<file path="src/rtl/ahb_mem_arbiter.sv">
// Two-master AHB-lite arbiter sharing the single-port memory controller between
// instruction fetch (m0) and load/store (m1); fixed m1 priority with m0 anti-starvation.
module ahb_mem_arbiter #(
   parameter int unsigned STARVE_MAX = 4
) (
   input  logic        pll_core_cpuclk,
   input  logic        pad_cpu_rst,

   input  logic        m0_hsel,
   input  logic [31:0] m0_haddr,
   input  logic [2:0]  m0_hsize,
   input  logic [1:0]  m0_htrans,
   input  logic        m0_hwrite,
   input  logic [31:0] m0_hwdata,
   output logic [31:0] m0_hrdata,
   output logic        m0_hready,
   output logic [1:0]  m0_hresp,

   input  logic        m1_hsel,
   input  logic [31:0] m1_haddr,
   input  logic [2:0]  m1_hsize,
   input  logic [1:0]  m1_htrans,
   input  logic        m1_hwrite,
   input  logic [31:0] m1_hwdata,
   output logic [31:0] m1_hrdata,
   output logic        m1_hready,
   output logic [1:0]  m1_hresp,

   output logic        arb_mem_hsel,
   output logic [31:0] arb_mem_haddr,
   output logic [2:0]  arb_mem_hsize,
   output logic [1:0]  arb_mem_htrans,
   output logic        arb_mem_hwrite,
   output logic [31:0] arb_mem_hwdata,
   input  logic [31:0] mem_arb_hrdata,
   input  logic        mem_arb_hready,
   input  logic [1:0]  mem_arb_hresp
);

   localparam logic [1:0] ST_IDLE = 2'd0;
   localparam logic [1:0] ST_PEND = 2'd1;
   localparam logic [1:0] ST_DATA = 2'd2;

   localparam logic [3:0] STARVE_LIM = 4'(STARVE_MAX);

   logic [1:0]  m0_state, m1_state;
   logic [31:0] m0_hold_addr, m1_hold_addr;
   logic [2:0]  m0_hold_size, m1_hold_size;
   logic        m0_hold_write, m1_hold_write;
   logic [3:0]  starve_cnt;
   logic        owner_vld, owner_m1;
   logic [31:0] last_addr;
   logic [2:0]  last_size;
   logic        last_write;

   logic        m0_req, m1_req, m0_cand, m1_cand;
   logic        issue, pick_m0, m0_grant, m1_grant;
   logic [31:0] win_addr;
   logic [2:0]  win_size;
   logic        win_write;
   logic        unused_htrans_lsb;

   assign unused_htrans_lsb = m0_htrans[0] ^ m1_htrans[0];

   function automatic logic [1:0] next_st(input logic [1:0] st, input logic req,
                                          input logic grant, input logic slv_rdy);
      logic [1:0] nxt;
      nxt = st;
      case (st)
         ST_IDLE: if (req) nxt = grant ? ST_DATA : ST_PEND;
         ST_PEND: if (grant) nxt = ST_DATA;
         ST_DATA: if (slv_rdy) nxt = req ? (grant ? ST_DATA : ST_PEND) : ST_IDLE;
         default: nxt = ST_IDLE;
      endcase
      return nxt;
   endfunction

   assign m0_hready = (m0_state == ST_PEND) ? 1'b0 :
                      (m0_state == ST_DATA) ? mem_arb_hready : 1'b1;
   assign m1_hready = (m1_state == ST_PEND) ? 1'b0 :
                      (m1_state == ST_DATA) ? mem_arb_hready : 1'b1;

   assign m0_req  = m0_hsel & m0_htrans[1] & m0_hready;
   assign m1_req  = m1_hsel & m1_htrans[1] & m1_hready;
   assign m0_cand = (m0_state == ST_PEND) | m0_req;
   assign m1_cand = (m1_state == ST_PEND) | m1_req;

   // Issue is suppressed during reset so a held transfer can never leak out.
   assign issue    = mem_arb_hready & (m0_cand | m1_cand) & ~pad_cpu_rst;
   assign pick_m0  = m0_cand & (~m1_cand | (starve_cnt == STARVE_LIM));
   assign m0_grant = issue & pick_m0;
   assign m1_grant = issue & ~pick_m0;

   always_comb begin
      win_addr  = '0;
      win_size  = '0;
      win_write = 1'b0;
      if (pick_m0) begin
         if (m0_state == ST_PEND) begin
            win_addr  = m0_hold_addr;
            win_size  = m0_hold_size;
            win_write = m0_hold_write;
         end else begin
            win_addr  = m0_haddr;
            win_size  = m0_hsize;
            win_write = m0_hwrite;
         end
      end else if (m1_state == ST_PEND) begin
         win_addr  = m1_hold_addr;
         win_size  = m1_hold_size;
         win_write = m1_hold_write;
      end else begin
         win_addr  = m1_haddr;
         win_size  = m1_hsize;
         win_write = m1_hwrite;
      end
   end

   // Address fields fall back to the last issued request so they stay stable during a stall.
   assign arb_mem_hsel   = issue;
   assign arb_mem_htrans = issue ? 2'b10 : 2'b00;
   assign arb_mem_haddr  = issue ? win_addr  : last_addr;
   assign arb_mem_hsize  = issue ? win_size  : last_size;
   assign arb_mem_hwrite = issue ? win_write : last_write;
   assign arb_mem_hwdata = owner_vld ? (owner_m1 ? m1_hwdata : m0_hwdata) : '0;

   assign m0_hrdata = mem_arb_hrdata;
   assign m1_hrdata = mem_arb_hrdata;
   assign m0_hresp  = (owner_vld & ~owner_m1) ? mem_arb_hresp : 2'b00;
   assign m1_hresp  = (owner_vld &  owner_m1) ? mem_arb_hresp : 2'b00;

   always_ff @(posedge pll_core_cpuclk) begin
      if (pad_cpu_rst) begin
         m0_state      <= ST_IDLE;
         m1_state      <= ST_IDLE;
         m0_hold_addr  <= '0;
         m0_hold_size  <= '0;
         m0_hold_write <= 1'b0;
         m1_hold_addr  <= '0;
         m1_hold_size  <= '0;
         m1_hold_write <= 1'b0;
         starve_cnt    <= '0;
         owner_vld     <= 1'b0;
         owner_m1      <= 1'b0;
         last_addr     <= '0;
         last_size     <= '0;
         last_write    <= 1'b0;
      end else begin
         m0_state <= next_st(m0_state, m0_req, m0_grant, mem_arb_hready);
         m1_state <= next_st(m1_state, m1_req, m1_grant, mem_arb_hready);

         if (m0_req & ~m0_grant) begin
            m0_hold_addr  <= m0_haddr;
            m0_hold_size  <= m0_hsize;
            m0_hold_write <= m0_hwrite;
         end
         if (m1_req & ~m1_grant) begin
            m1_hold_addr  <= m1_haddr;
            m1_hold_size  <= m1_hsize;
            m1_hold_write <= m1_hwrite;
         end

         if (m0_grant | ~m0_cand)
            starve_cnt <= '0;
         else if (m1_grant & (starve_cnt != STARVE_LIM))
            starve_cnt <= starve_cnt + 4'd1;

         if (mem_arb_hready) begin
            owner_vld <= issue;
            owner_m1  <= m1_grant;
         end

         if (issue) begin
            last_addr  <= win_addr;
            last_size  <= win_size;
            last_write <= win_write;
         end
      end
   end

endmodule

</file>
<file path="config.mk">
export PLATFORM = asap7
export DESIGN_NAME = ahb_mem_arbiter
export DESIGN_NICKNAME = d
export VERILOG_FILES = /design/src/rtl/ahb_mem_arbiter.sv
export SDC_FILE = /design/constraint.sdc
export NUM_CORES = 1
export LEC_CHECK = 0
export BUFFER_PORTS_ARGS = -buffer_cell BUFx2_ASAP7_75t_R
export CAP_MARGIN = 20
export CORE_UTILIZATION = 40
export CORNER = TC
export CTS_BUF_LIST = BUFx4_ASAP7_75t_R BUFx8_ASAP7_75t_R BUFx16f_ASAP7_75t_R
export CTS_CLUSTER_DIAMETER = 10
export CTS_CLUSTER_SIZE = 25
export DETAILED_ROUTE_END_ITERATION = 6
export PLACE_DENSITY = 0.77
export SLEW_MARGIN = 0
export SYNTH_ARGS = -nofsm -noshare
export SYNTH_HDL_FRONTEND = slang
export SYNTH_SLANG_ARGS = --single-unit
</file>
<file path="constraint.sdc">
# times in ps, capacitances in fF
create_clock -name pll_core_cpuclk -period 462 [get_ports pll_core_cpuclk]
set_clock_uncertainty 20 [all_clocks]
set_input_delay 92.4 -clock pll_core_cpuclk [delete_from_list [all_inputs] [get_ports pll_core_cpuclk]]
set_output_delay 92.4 -clock pll_core_cpuclk [all_outputs]
set_load 3 [all_outputs]
</file>
## Yosys cells after proc, flatten, opt, wreduce, memory -nomap -nowiden

Index checks and enable logic that the tools add are counted.

- Register bits after elaboration: 118
- Output and inout bits: 141

- Add/sub/neg operators: 1
- Equality and inequality tests: 12
- Reductions and logical operators: 5
- Bitwise operators: 26
- Muxes and demuxes: 33

Operator list:

| cell | count |
|---|---|
| two-way mux 32 bit | 6 |
| two-way mux 2 bit | 13 |
| bitwise AND 1 bit | 14 |
| two-way mux 3 bit | 4 |
| != test 2 bit, second input constant | 6 |
| one-hot mux 2 bit (3 select lines) | 2 |
| two-way mux 1 bit | 8 |
| inverter 1 bit | 7 |
| AND reduction 3 bit | 2 |
| bitwise OR 1 bit | 5 |
| adder 4 x 1 -> 4 bit, second input constant | 1 |
| equality test 2 x 1 -> 1 bit, second input constant | 2 |
| equality test 2 bit, second input constant | 2 |
| equality test 4 x 3 -> 1 bit, second input constant | 1 |
| zero test 2 bit | 2 |
| != test 4 x 3 -> 1 bit, second input constant | 1 |
| OR reduction 2 bit | 1 |

## Depth between registers and ports, before layout

Gate-level depths: netlist of the first run.

- Depth in word-level cells: 14
- Mapped depth: 9
- Depth with buffers taken out: 5

## Worst setup path after synthesis of the first run

Ideal clock, no wire load.

- Kind: input -> output
- Start: input port pad_cpu_rst
- End: output port arb_mem_htrans[1]
- Slack: 40.0 ps
- Cell stages on the path: 8
- Buffers on the path: 4
- Data arrival time: 309.6 ps
- Data required time: 349.6 ps
- Path through: BUFx2 -> OR4x1 -> AND2x4 -> BUFx4f -> BUFx2 -> AND2x2 -> INVx1 -> BUFx2

- Word-level cells in the longest chain between the ends: 3

RTL lines:

| what | line | RTL |
|---|---|---|
| start: declaration | 7 | `input logic pad_cpu_rst,` |
| inverter 1 bit | 89 | `assign issue = mem_arb_hready & (m0_cand \| m1_cand) & ~pad_cpu_rst;` |
| bitwise AND 1 bit | 89 |  |
| via arb_mem_hsel | 29 | `output logic arb_mem_hsel,` |
| two-way mux 2 bit | 121 | `assign arb_mem_htrans = issue ? 2'b10 : 2'b00;` |
| end: declaration | 32 | `output logic [1:0] arb_mem_htrans,` |

The timed path passes the listed nets, and every way through them passes these cells.

## Final worst setup path of the first run

- Start: register starve_cnt[1]
- End: output port arb_mem_haddr[31]

- Word-level cells in the longest chain between the ends: 5

RTL lines:

| what | line | RTL |
|---|---|---|
| start: declaration | 50 | `logic [3:0] starve_cnt;` |
| start signal: assignment | 166 | `starve_cnt <= starve_cnt + 4'd1;` |
| equality test 4 x 3 -> 1 bit | 90 | `assign pick_m0 = m0_cand & (~m1_cand \| (starve_cnt == STARVE_LIM));` |
| bitwise OR 1 bit | 90 |  |
| bitwise AND 1 bit | 90 |  |
| two-way mux 32 bit | 98 | `if (pick_m0) begin` |
| two-way mux 32 bit | - |  |
| end: declaration | 30 | `output logic [31:0] arb_mem_haddr,` |

Every way passes these cells.

==> results by group, run 1 <==
Drt
  • Drt total wl: 3080 microns
  • Drt wl/cell: 2.31 microns
  • Antenna-violating nets left: 0
  • Pre-antenna DRT Iters: 4
  • Vias per inst: 7.55
  • Detailed Route Iter0 Violations: 164
  • Drt drc: 0
  • Via count: 10.1k

Clock tree
  • Clock Pin Slew Worst Setup and Hold Paths: 14 ps
  • CTS sink cnt: 118
  • CTS tree: done
  • Longest Clk Path Bufs: 2
  • H-tree depth: 4
  • CTS Buf Count: 17
  • CTS Root Cell: BUFx4
  • Skew-Pair Late Insertion Delay: 106 ps

Worst setup path
  • CP bufs+invs: 3
  • Worst Setup EP: arb_mem_haddr[31]
  • Worst R2R Start: m0_state[0]
  • Register-to-Register Path Depth: 7
  • Worst EP required: 350 ps
  • Reg2reg setup slack: 83 ps
  • Cells along the critical path: INVx1 > OR4x1 > AO221x2 > BUFx16f > AO32x1 > OR2x2 > BUFx6f
  • CP Depth: 7
  • Critical Path Source: starve_cnt[1]
  • FF-to-FF End: m0_hold_addr[9]
  • Critical Setup Path Class: flip-flop to output pin
  • Crit path launch type: flip-flop
  • Delay-heaviest family, CP: compound AO/OA/AOI/OAI gates
  • Worst path max stage delay: 55 ps
  • Top fanout value on the critical path: 20
  • Crit path max-delay cell type: DFFHQNx1
  • Worst path arrival time: 387 ps
  • CP endpoint kind: output pin

Floorplanning
  • Rows: 64
  • Area of the core: 302 sq um
  • Die W: 19.6 microns
  • Initial Util: 40.9%
  • Die ar.: 383 sq um
  • Io pins: 320
  • Die Y: 19.6 microns

Timing
  • Fin. max-slew vios: 0
  • Part of the cycle the worst path needs: 108%
  • Total negative slack: -1208 ps
  • Tmin final: 500 ps
  • Maximum clock rate: 2.00 GHz
  • Count of final setup violators: 36
  • Unrepaired setup endpoints after global routing: true
  • Worst Slack Setup Final: -37.8 ps
  • Rel. slew slack: 49.5%
  • Tightest Pin Transition: 162 ps
  • Final Hold Fails: 0

Layout
  • Final #Nets: 1,371
  • Register area: 34.4 sq um
  • Commonest non-fill, non-tap cell in the layout: BUFx2
  • Commonest non-fill, non-tap cells in the layout: BUFx2, DFFHQNx1, INVx1
  • Share of cells above drive strength 1: 50.6%
  • Diodes inserted: 0
  • Area of the multi-input gates: 70.3 sq um
  • Area delta synth->final: 20.1%
  • Final Util: 49.1%
  • Fillers: 1,446

Power
  • Flop pwr share: 32.1%
  • Sw frac: 27.0%
  • Worst-case vdd ir drop: 0.00338 V
  • P_sw: 291 uW
  • Combinational power share: 23.0%
  • Lkg Pwr: 142 nW
  • Power share of the clock group: 44.9%
  • Power density over the cells: 7270 nW/um^2
  • Internal: 788 uW

Logic synthesis
  • Post-Syn Area: 124 sq um
  • Syn Inst Count: 1,040
  • Yosys reg bits: 118
  • Yosys cell types: 33
  • YS warnings: 1
  • Sequential share of the synthesized area: 27.8%
  • Syn Area/Cell: 0.119 sq um
  • Syn nets: 1,219

GRT
  • Vias in the first global route: 9,168
  • GRT Total Usage: 9.36%
  • GR Overflow Total: 0
  • Largest net degree at the start of global routing: 76
  • First-pass GRT wire length: 4660 microns

Worst hold path
  • Hold Crit Depth: 4
  • Hold crit path type: primary input to flip-flop

Run
  • Max_cap viols: 0

Placement
  • Post-DP HPWL: 2100 microns
  • PortBufs: 220
  • Routability cong.: 0.578

Run status
  • Failing checks: negative setup slack
  • Status: finished with violations
[power by group through the flow]
stage | Clock (mW) | Combinational (mW) | Sequential, mW
4_1_cts | 0.485 | 0.243 | 0.347
3_5_place_dp | 0 | 0.222 | 0.355
3_3_place_gp | 0 | 0.220 | 0.355
2_1_floorplan | 0 | 0.190 | 0.353
5_1_grt | 0.498 | 0.258 | 0.347
6_report | 0.484 | 0.248 | 0.347
[synthesized netlist by cell type]
| library cell | instances | area, sq um |
|---|---|---|
| NAND2x2 | 1 | 0.146 |
| INVx4 | 1 | 0.0875 |
| AO221x2 | 1 | 0.160 |
| OR3x1 | 42 | 3.67 |
| DFFHQNx1 | 118 | 34.4 |
| AOI221x1 | 1 | 0.204 |
| OAI21x1 | 2 | 0.233 |
| BUFx4f | 1 | 0.117 |
| NAND2x1 | 8 | 0.700 |
| OA21x2 | 39 | 3.98 |
| AO32x1 | 36 | 4.20 |
| AO21x1 | 72 | 6.30 |
| BUFx12f | 3 | 0.787 |
| NOR2x1 | 38 | 3.32 |
| AOI211x1 | 108 | 18.9 |
| AND2x2 | 109 | 9.54 |
| INVx2 | 2 | 0.117 |
| INVx1 | 117 | 5.12 |
| XNOR2x2 | 3 | 0.481 |
| OR2x2 | 37 | 3.24 |
| AOI21x1 | 5 | 0.583 |
| AND3x1 | 6 | 0.525 |
| INVx3 | 1 | 0.0729 |
| BUFx2 | 148 | 10.8 |
| AO221x1 | 3 | 0.437 |
| AND2x4 | 2 | 0.292 |
| OA211x2 | 73 | 8.51 |
| TIELOx1 | 1 | 0.0437 |
| BUFx6f | 9 | 1.31 |
| AND5x1 | 1 | 0.117 |
| OR4x1 | 2 | 0.204 |
| BUFx3 | 10 | 0.875 |
| AND4x1 | 40 | 4.08 |
[through the flow]
stage | setup WS (ps) | cell area (sq um) | total power, mW | cells | hold WS [ps]
2_1_floorplan | 40.0 | 124 | 0.543 | 1040 | 36.5
3_5_place_dp | 12.3 | 133 | 0.576 | 1250 | 38.0
3_3_place_gp | 14.7 | 133 | 0.574 | 1250 | 38.0
4_1_cts | -37.1 | 147 | 1.08 | 1326 | 5.33
5_1_grt | -49.9 | 148 | 1.10 | 1333 | 3.91
6_report | -37.8 | 148 | 1.08 | 1333 | 7.67
[sequential cells by signal, summed over array words and instances, names as in the netlist]
name,cells
m0_hold_write,1
last_size,3
m0_hold_size,3
m0_hold_addr,32
m0_state,2
starve_cnt,4
owner_vld,1
last_write,1
last_addr,32
m1_state,2
m1_hold_size,3
m1_hold_addr,32
m1_hold_write,1
owner_m1,1
[cell type report]
class / count / share of cell area (%)
Sequential cell: 118 / 23.2
Multi-Input combinational cell: 630 / 47.4
Tap cell: 128 / 2.52
Timing Repair Buffer: 303 / 18.1
Inverter: 121 / 3.67
Clock inverter: 8 / 0.403
Tie cell: 1 / 0.0295
Clock buffer: 24 / 4.70
[how the worst min path moves through the flow]
stage	from	slack (ps)	endpoint
2_1_floorplan	m1_hold_addr[0]	37	m1_hold_addr[0]
3_3_place_gp	m1_hold_addr[1]	38	m1_hold_addr[1]
3_5_place_dp	m1_hold_addr[26]	38	m1_hold_addr[26]
4_1_cts	m0_haddr[6]	5	m0_hold_addr[6]
5_1_grt	m0_haddr[6]	4	m0_hold_addr[6]
6_report	m0_haddr[6]	8	m0_hold_addr[6]
[worst register-to-register path: stages (launching register included)]
cell and delay (ps):
DFFHQNx2 71, INVx2 18, NAND2x1 20, BUFx8 47
AND4x1 55, BUFx3 47, OA211x2 64, AOI211x1 16
[repair_timing]
item | in CTS | in global routing
hold buffers | 36 | 0
endpoints found under the setup margin | 38 | 70
hold endpoints to repair | 36 | 0
gates resized for setup | 78 | 15
gates cloned | 2 | 3
setup buffers | 6 | 4
pin swaps | 26 | 6
[per-layer routing]
| layer | GRT usage (%) | wire [microns] | vias up |
|---|---|---|---|
| M1 | - | - | 3880 |
| M5 | 3.33 | 154 | 39 |
| M6 | 0.246 | 6 | 0 |
| M4 | 3.32 | 353 | 190 |
| M7 | 0 | 0 | - |
| M2 | 20.7 | 1100 | 5181 |
| M3 | 18.3 | 1460 | 780 |
[kinds of logic after synthesis]
logic type                synth area share [%]
other                                   0.0354
buffers and inverters                     15.6
and+or+nand+nor                           20.9
AOI/OAI and AO/OA                         35.2
xor gates and xnor gates                 0.389
DFF                                       27.8
(Power assumes the default switching activity.)
==> run 2: changes to the inputs <==
Settings changed: CELL_PAD_IN_SITES_DETAIL_PLACEMENT set to 1, CELL_PAD_IN_SITES_GLOBAL_PLACEMENT set to 1, PLACE_DENSITY 0.77 to 0.94, SKIP_CTS_REPAIR_TIMING set to 1.
==> results by group, run 2 (same netlist as run 1, synthesis figures left out) <==
Clock tree
  • CTS Root Cell: BUFx4
  • Longest Clk Path Bufs: 2 (unchanged)
  • CTS Buf Count: 17 (unchanged)
  • Skew-Pair Late Insertion Delay: 109 ps (+3 ps)
  • CTS tree: done
  • CTS sink cnt: 118 (unchanged)
  • H-tree depth: 4 (unchanged)
  • Clock Pin Slew Worst Setup and Hold Paths: 13 ps (about the same)

GRT
  • Vias in the first global route: 9,616 (+4.9%)
  • GRT Total Usage: 10.3% (+0.91 points)
  • Largest net degree at the start of global routing: 76 (unchanged)
  • First-pass GRT wire length: 5090 microns (+9.1%)
  • GR Overflow Total: 0 (unchanged)

Floorplanning
  • Die W: 19.6 microns (unchanged)
  • Die Y: 19.6 microns (unchanged)
  • Area of the core: 302 sq um (unchanged)
  • Die ar.: 383 sq um (unchanged)
  • Rows: 64 (unchanged)
  • Io pins: 320 (unchanged)
  • Initial Util: 40.9% (unchanged)

Placement
  • PortBufs: 220 (unchanged)
  • DP Cell Count: 1,251 (+0.080%)
  • Post-DP HPWL: 2340 microns (+11%)
  • Routability cong.: 0.577 (-0.26%)

Timing
  • Part of the cycle the worst path needs: 117% (+8.7 points)
  • Unrepaired setup endpoints after global routing: true
  • Fin. max-slew vios: 0 (unchanged)
  • Tmin final: 540 ps (+40.3 ps)
  • Rel. slew slack: 43.6% (-5.9 points)
  • Total negative slack: -2171 ps (-962 ps)
  • Final Hold Fails: 0 (unchanged)
  • Tightest Pin Transition: 180 ps (+18.7 ps)
  • Count of final setup violators: 36 (unchanged)
  • Worst Slack Setup Final: -78.1 ps (-40.3 ps)
  • Maximum clock rate: 1.85 GHz (-7.5%)

Worst setup path
  • Worst EP required: 350 ps (about the same)
  • Cells along the critical path: INVx2 > NAND2x1 > BUFx10 > AND2x2 > OA211x2 > OR2x2 > BUFx6f
  • Delay-heaviest family, CP: simple AND/OR/NAND/NOR gates
  • Crit path max-delay cell type: DFFHQNx2
  • CP endpoint kind: output pin
  • Worst path max stage delay: 75 ps (+20 ps)
  • Critical Setup Path Class: flip-flop to output pin
  • Crit path launch type: flip-flop
  • Top fanout value on the critical path: 75 (+280%)
  • CP bufs+invs: 3 (unchanged)
  • Worst R2R Start: m0_state[0]
  • Register-to-Register Path Depth: 8 (+1)
  • Worst path arrival time: 428 ps (+40 ps)
  • Reg2reg setup slack: 73 ps (-10 ps)
  • FF-to-FF End: m0_hold_addr[7]

Layout
  • Top Registers: last_addr x32, m0_hold_addr x32, m1_hold_addr x32
  • Commonest non-fill, non-tap cell in the layout: BUFx2
  • Area delta synth->final: 19.1%
  • Final std cells w/o fill: 1,330 (-0.23%)
  • Fillers: 2,036 (+41%)
  • Commonest non-fill, non-tap cells in the layout: BUFx2, DFFHQNx1, INVx1
  • Final #Nets: 1,372 (+0.073%)
  • Share of cells above drive strength 1: 50.7% (about the same)
  • Register area: 34.4 sq um (unchanged)
  • Area of the multi-input gates: 69.9 sq um (-0.48%)
  • Diodes inserted: 0 (unchanged)

Worst hold path
  • Hold crit path type: primary input to flip-flop
  • Hold Crit Depth: 4 (unchanged)
  • HP Start: m0_haddr[12]
  • Hold EP: m0_hold_addr[12]

Drt
  • Pre-antenna DRT Iters: 4 (unchanged)
  • Drt total wl: 3740 microns (+21%)
  • Drt wl/cell: 2.81 microns (+22%)
  • Drt drc: 0 (unchanged)
  • Via count: 10.6k (+4.8%)
  • Antenna-violating nets left: 0 (unchanged)
  • Detailed Route Iter0 Violations: 251 (+53%)
  • Vias per inst: 7.93 (+5.0%)

Run
  • Max_cap viols: 0 (unchanged)

Power
  • Lkg Pwr: 140 nW (-1.7%)
  • Power density over the cells: 7030 nW/um^2 (-3.4%)
  • Worst-case vdd ir drop: 0.00346 V (+2.2%)

Run status
  • Failing checks: negative setup slack
  • Status: finished with violations
## run 2: cell types whose count changed in the layout (fill, tap and decap cells not counted), moves of 3 or more
cell,delta
BUFx3,+6
BUFx12f,+4
AND2x2,+3
AND2x4,-3
BUFx6f,-4
BUFx16f,-6
## run 2: layout make-up
| type | instances | area share (%) |
|---|---|---|
| Tie cell | 1 | 0.0297 |
| Multi-Input combinational cell | 629 | 47.5 |
| Clock buffer | 23 | 4.22 |
| Timing Repair Buffer | 305 | 18.2 |
| Sequential cell | 118 | 23.4 |
| Clock inverter | 5 | 0.198 |
| Tap cell | 128 | 2.54 |
| Inverter | 121 | 3.87 |
## run 2: worst register-to-register path, stage by stage (launching register included)
cell      delay, ps
DFFHQNx2         71
INVx2            17
NAND2x1          17
BUFx10           37
AND4x1           77
BUFx3            39
OAI21x1          18
BUFx6f           39
AOI211x1         33
## run 2: metrics by stage
stage / total power, mW / utilization, % / setup WS (ps) / area [sq um] / hold slack [ps]
after floorplan: 0.543 / - / 40.0 / 124 / 36.5
after global placement: 0.575 / 44.0 / 12.1 / 133 / 38.1
after detailed placement: 0.579 / 44.0 / 11.4 / 133 / 38.0
after CTS: 1.00 / 46.2 / -68.1 / 140 / -9.58
after global routing: 1.06 / 48.7 / -69.4 / 147 / 4.11
final: 1.03 / 48.7 / -78.1 / 147 / 6.33
## run 2: per-layer routing
metal	vias to the layer above	track usage (%)	routed length (microns)
M1	3877	-	-
M2	5609	22.6	1300
M3	793	21.1	1850
M4	251	2.81	389
M5	23	3.34	191
M6	0	0.115	3
M7	-	0	0
## run 2: worst max path at each step
stage | startpoint | to | slack, ps | cells after the start
2_1_floorplan | pad_cpu_rst | arb_mem_htrans[1] | 40 | 8
3_3_place_gp | m1_hsel | arb_mem_haddr[21] | 12 | 8
3_5_place_dp | m1_hsel | arb_mem_haddr[11] | 11 | 8
4_1_cts | m1_state[0] | arb_mem_haddr[20] | -68 | 7
5_1_grt | starve_cnt[1] | arb_mem_haddr[12] | -69 | 7
6_report | m0_state[0] | arb_mem_haddr[4] | -78 | 7
## run 2: power breakdown
group          internal (mW)  switching (mW)
combinational          0.125           0.127
clock                  0.287           0.146
sequential             0.334          0.0142
total                  0.746           0.288
==> run 3: changes to the inputs <==
Settings changed: CAP_MARGIN 20 to unset, CORE_ASPECT_RATIO set to 1.5, SLEW_MARGIN 0 to 20.
==> results by group, run 3 (same netlist as run 1, synthesis figures left out) <==
Run status
  • Status: finished with violations
  • Failing checks: negative setup slack

Floorplanning
  • Area of the core: 305 sq um (+0.96%)
  • Io pins: 320 (unchanged)
  • Die W: 16.3 microns (-16%)
  • Initial Util: 40.5% (-0.39 points)
  • Rows: 79 (+23%)
  • Die ar.: 385 sq um (+0.38%)
  • Die Y: 23.5 microns (+20%)

Timing
  • Unrepaired setup endpoints after global routing: true
  • Part of the cycle the worst path needs: 105% (-12 points)
  • Maximum clock rate: 2.06 GHz (+11%)
  • Tmin final: 486 ps (-54.3 ps)
  • Tightest Pin Transition: 207 ps (+26.2 ps)
  • Final Hold Fails: 0 (unchanged)
  • Rel. slew slack: 35.4% (-8.2 points)
  • Fin. max-slew vios: 0 (unchanged)
  • Worst Slack Setup Final: -23.8 ps (+54.3 ps)
  • Count of final setup violators: 36 (unchanged)

GRT
  • Largest net degree at the start of global routing: 51 (-33%)
  • GRT Total Usage: 10.5% (+0.18 points)
  • GR Overflow Total: 0 (unchanged)
  • First-pass GRT wire length: 5180 microns (+1.9%)
  • Vias in the first global route: 9,776 (+1.7%)

Drt
  • Routed wl M4: 373 microns (-4.1%)
  • Pre-antenna DRT Iters: 4 (unchanged)
  • Detailed Route Iter0 Violations: 179 (-29%)
  • Antenna-violating nets left: 0 (unchanged)
  • Via count: 10.4k (-1.7%)
  • M3 WL: 1900 microns (+2.9%)
  • Drt total wl: 3610 microns (-3.5%)
  • Vias per inst: 7.81 (-1.5%)
  • Drt drc: 0 (unchanged)
  • M2 wire length: 1150 microns (-12%)
  • Drt wl/cell: 2.72 microns (-3.3%)

Power
  • Worst-case vdd ir drop: 0.00284 V (-18%)
  • Pwr Total: 1.12 mW (+8.1%)
  • Lkg Pwr: 139 nW (-0.36%)
  • Power density over the cells: 7630 nW/um^2 (+8.6%)

Layout
  • Final #Nets: 1,337 (-2.6%)
  • Diodes inserted: 0 (unchanged)
  • Area delta synth->final: 18.6%
  • Commonest non-fill, non-tap cell in the layout: BUFx2
  • Final Util: 48.0% (-0.67 points)
  • Commonest non-fill, non-tap cells in the layout: BUFx2, INVx1, DFFHQNx1
  • Share of cells above drive strength 1: 49.0% (-1.7 points)
  • Final std cells w/o fill: 1,328 (-0.15%)
  • Top Registers: last_addr x32, m0_hold_addr x32, m1_hold_addr x32

Clock tree
  • Skew-Pair Late Insertion Delay: 79 ps (-30 ps)
  • CTS sink cnt: 118 (unchanged)
  • CTS tree: done
  • Longest Clk Path Bufs: 2 (unchanged)
  • CTS Root Cell: BUFx8
  • CTS Buf Count: 17 (unchanged)
  • H-tree depth: 4 (unchanged)
  • Clock Pin Slew Worst Setup and Hold Paths: 13 ps (about the same)

Worst hold path
  • Hold Crit Depth: 3 (-1)
  • Hold crit path type: primary input to flip-flop

Worst setup path
  • Crit path launch type: flip-flop
  • Worst EP required: 350 ps (about the same)
  • Top fanout value on the critical path: 13 (-83%)
  • Register-to-Register Path Depth: 8 (unchanged)
  • Critical Setup Path Class: flip-flop to output pin
  • CP endpoint kind: output pin
  • Worst path arrival time: 373 ps (-54 ps)

Placement
  • Post-DP HPWL: 2390 microns (+2.2%)
  • DP Cell Count: 1,281 (+2.4%)
  • PortBufs: 220 (unchanged)
  • Routability cong.: 0.555 (-3.8%)

Run
  • Max_cap viols: 0 (unchanged)
run 3: worst paths after layout:
check                                startpoint          endpoint  slack (ps)
worst max-delay path              starve_cnt[0]  arb_mem_hsize[2]         -24
worst min-delay path                m1_haddr[9]   m1_hold_addr[9]          21
worst max register to register    starve_cnt[0]  m1_hold_addr[29]          35
worst min register to register  m1_hold_addr[0]   m1_hold_addr[0]          39
run 3: where the power goes:
| part | leakage (nW) | internal (mW) | switching, mW |
|---|---|---|---|
| Clock | 12.8 | 0.355 | 0.171 |
| Combinational | 99.9 | 0.120 | 0.124 |
| Sequential | 26.5 | 0.334 | 0.0137 |
run 3: per-stage QoR:
step / hold WS, ps / worst slack (ps) / cell area (sq um) / TNS, ps
after detailed placement: 38.2 / 10.6 / 134 / 0
after floorplan: 36.5 / 40.0 / 124 / 0
after global placement: 38.1 / 13.3 / 134 / 0
after CTS: 18.2 / -29.7 / 142 / -910
final: 20.6 / -23.8 / 147 / -711
after global routing: 18.6 / -32.6 / 147 / -1025
run 3: layout make-up:
cell class	count	area, sq um
timing repair buffer	270	24.0
clock buffer	24	7.55
fill	2002	159
multi-input combinational	629	69.9
inverter	121	5.39
clock inverter	7	0.671
sequential	118	34.4
tap	158	4.61
tie	1	0.0437
run 3: metal layers:
layer | vias up | GRT usage (%) | part of all wire (%)
M6 | 0 | 0.0163 | 0
M1 | 3810 | - | -
M4 | 230 | 3.72 | 10
M3 | 720 | 22.4 | 53
M5 | 3 | 4.12 | 5.2
M7 | - | 0 | 0
M2 | 5615 | 20.5 | 32
run 3: critical path, cell delays in order (launching register included):
cell      delay [ps]
DFFHQNx1          67
INVx2             17
OR4x1             41
AO221x2           51
BUFx6f            29
AO32x1            37
OR2x2             29
BUFx6f            20
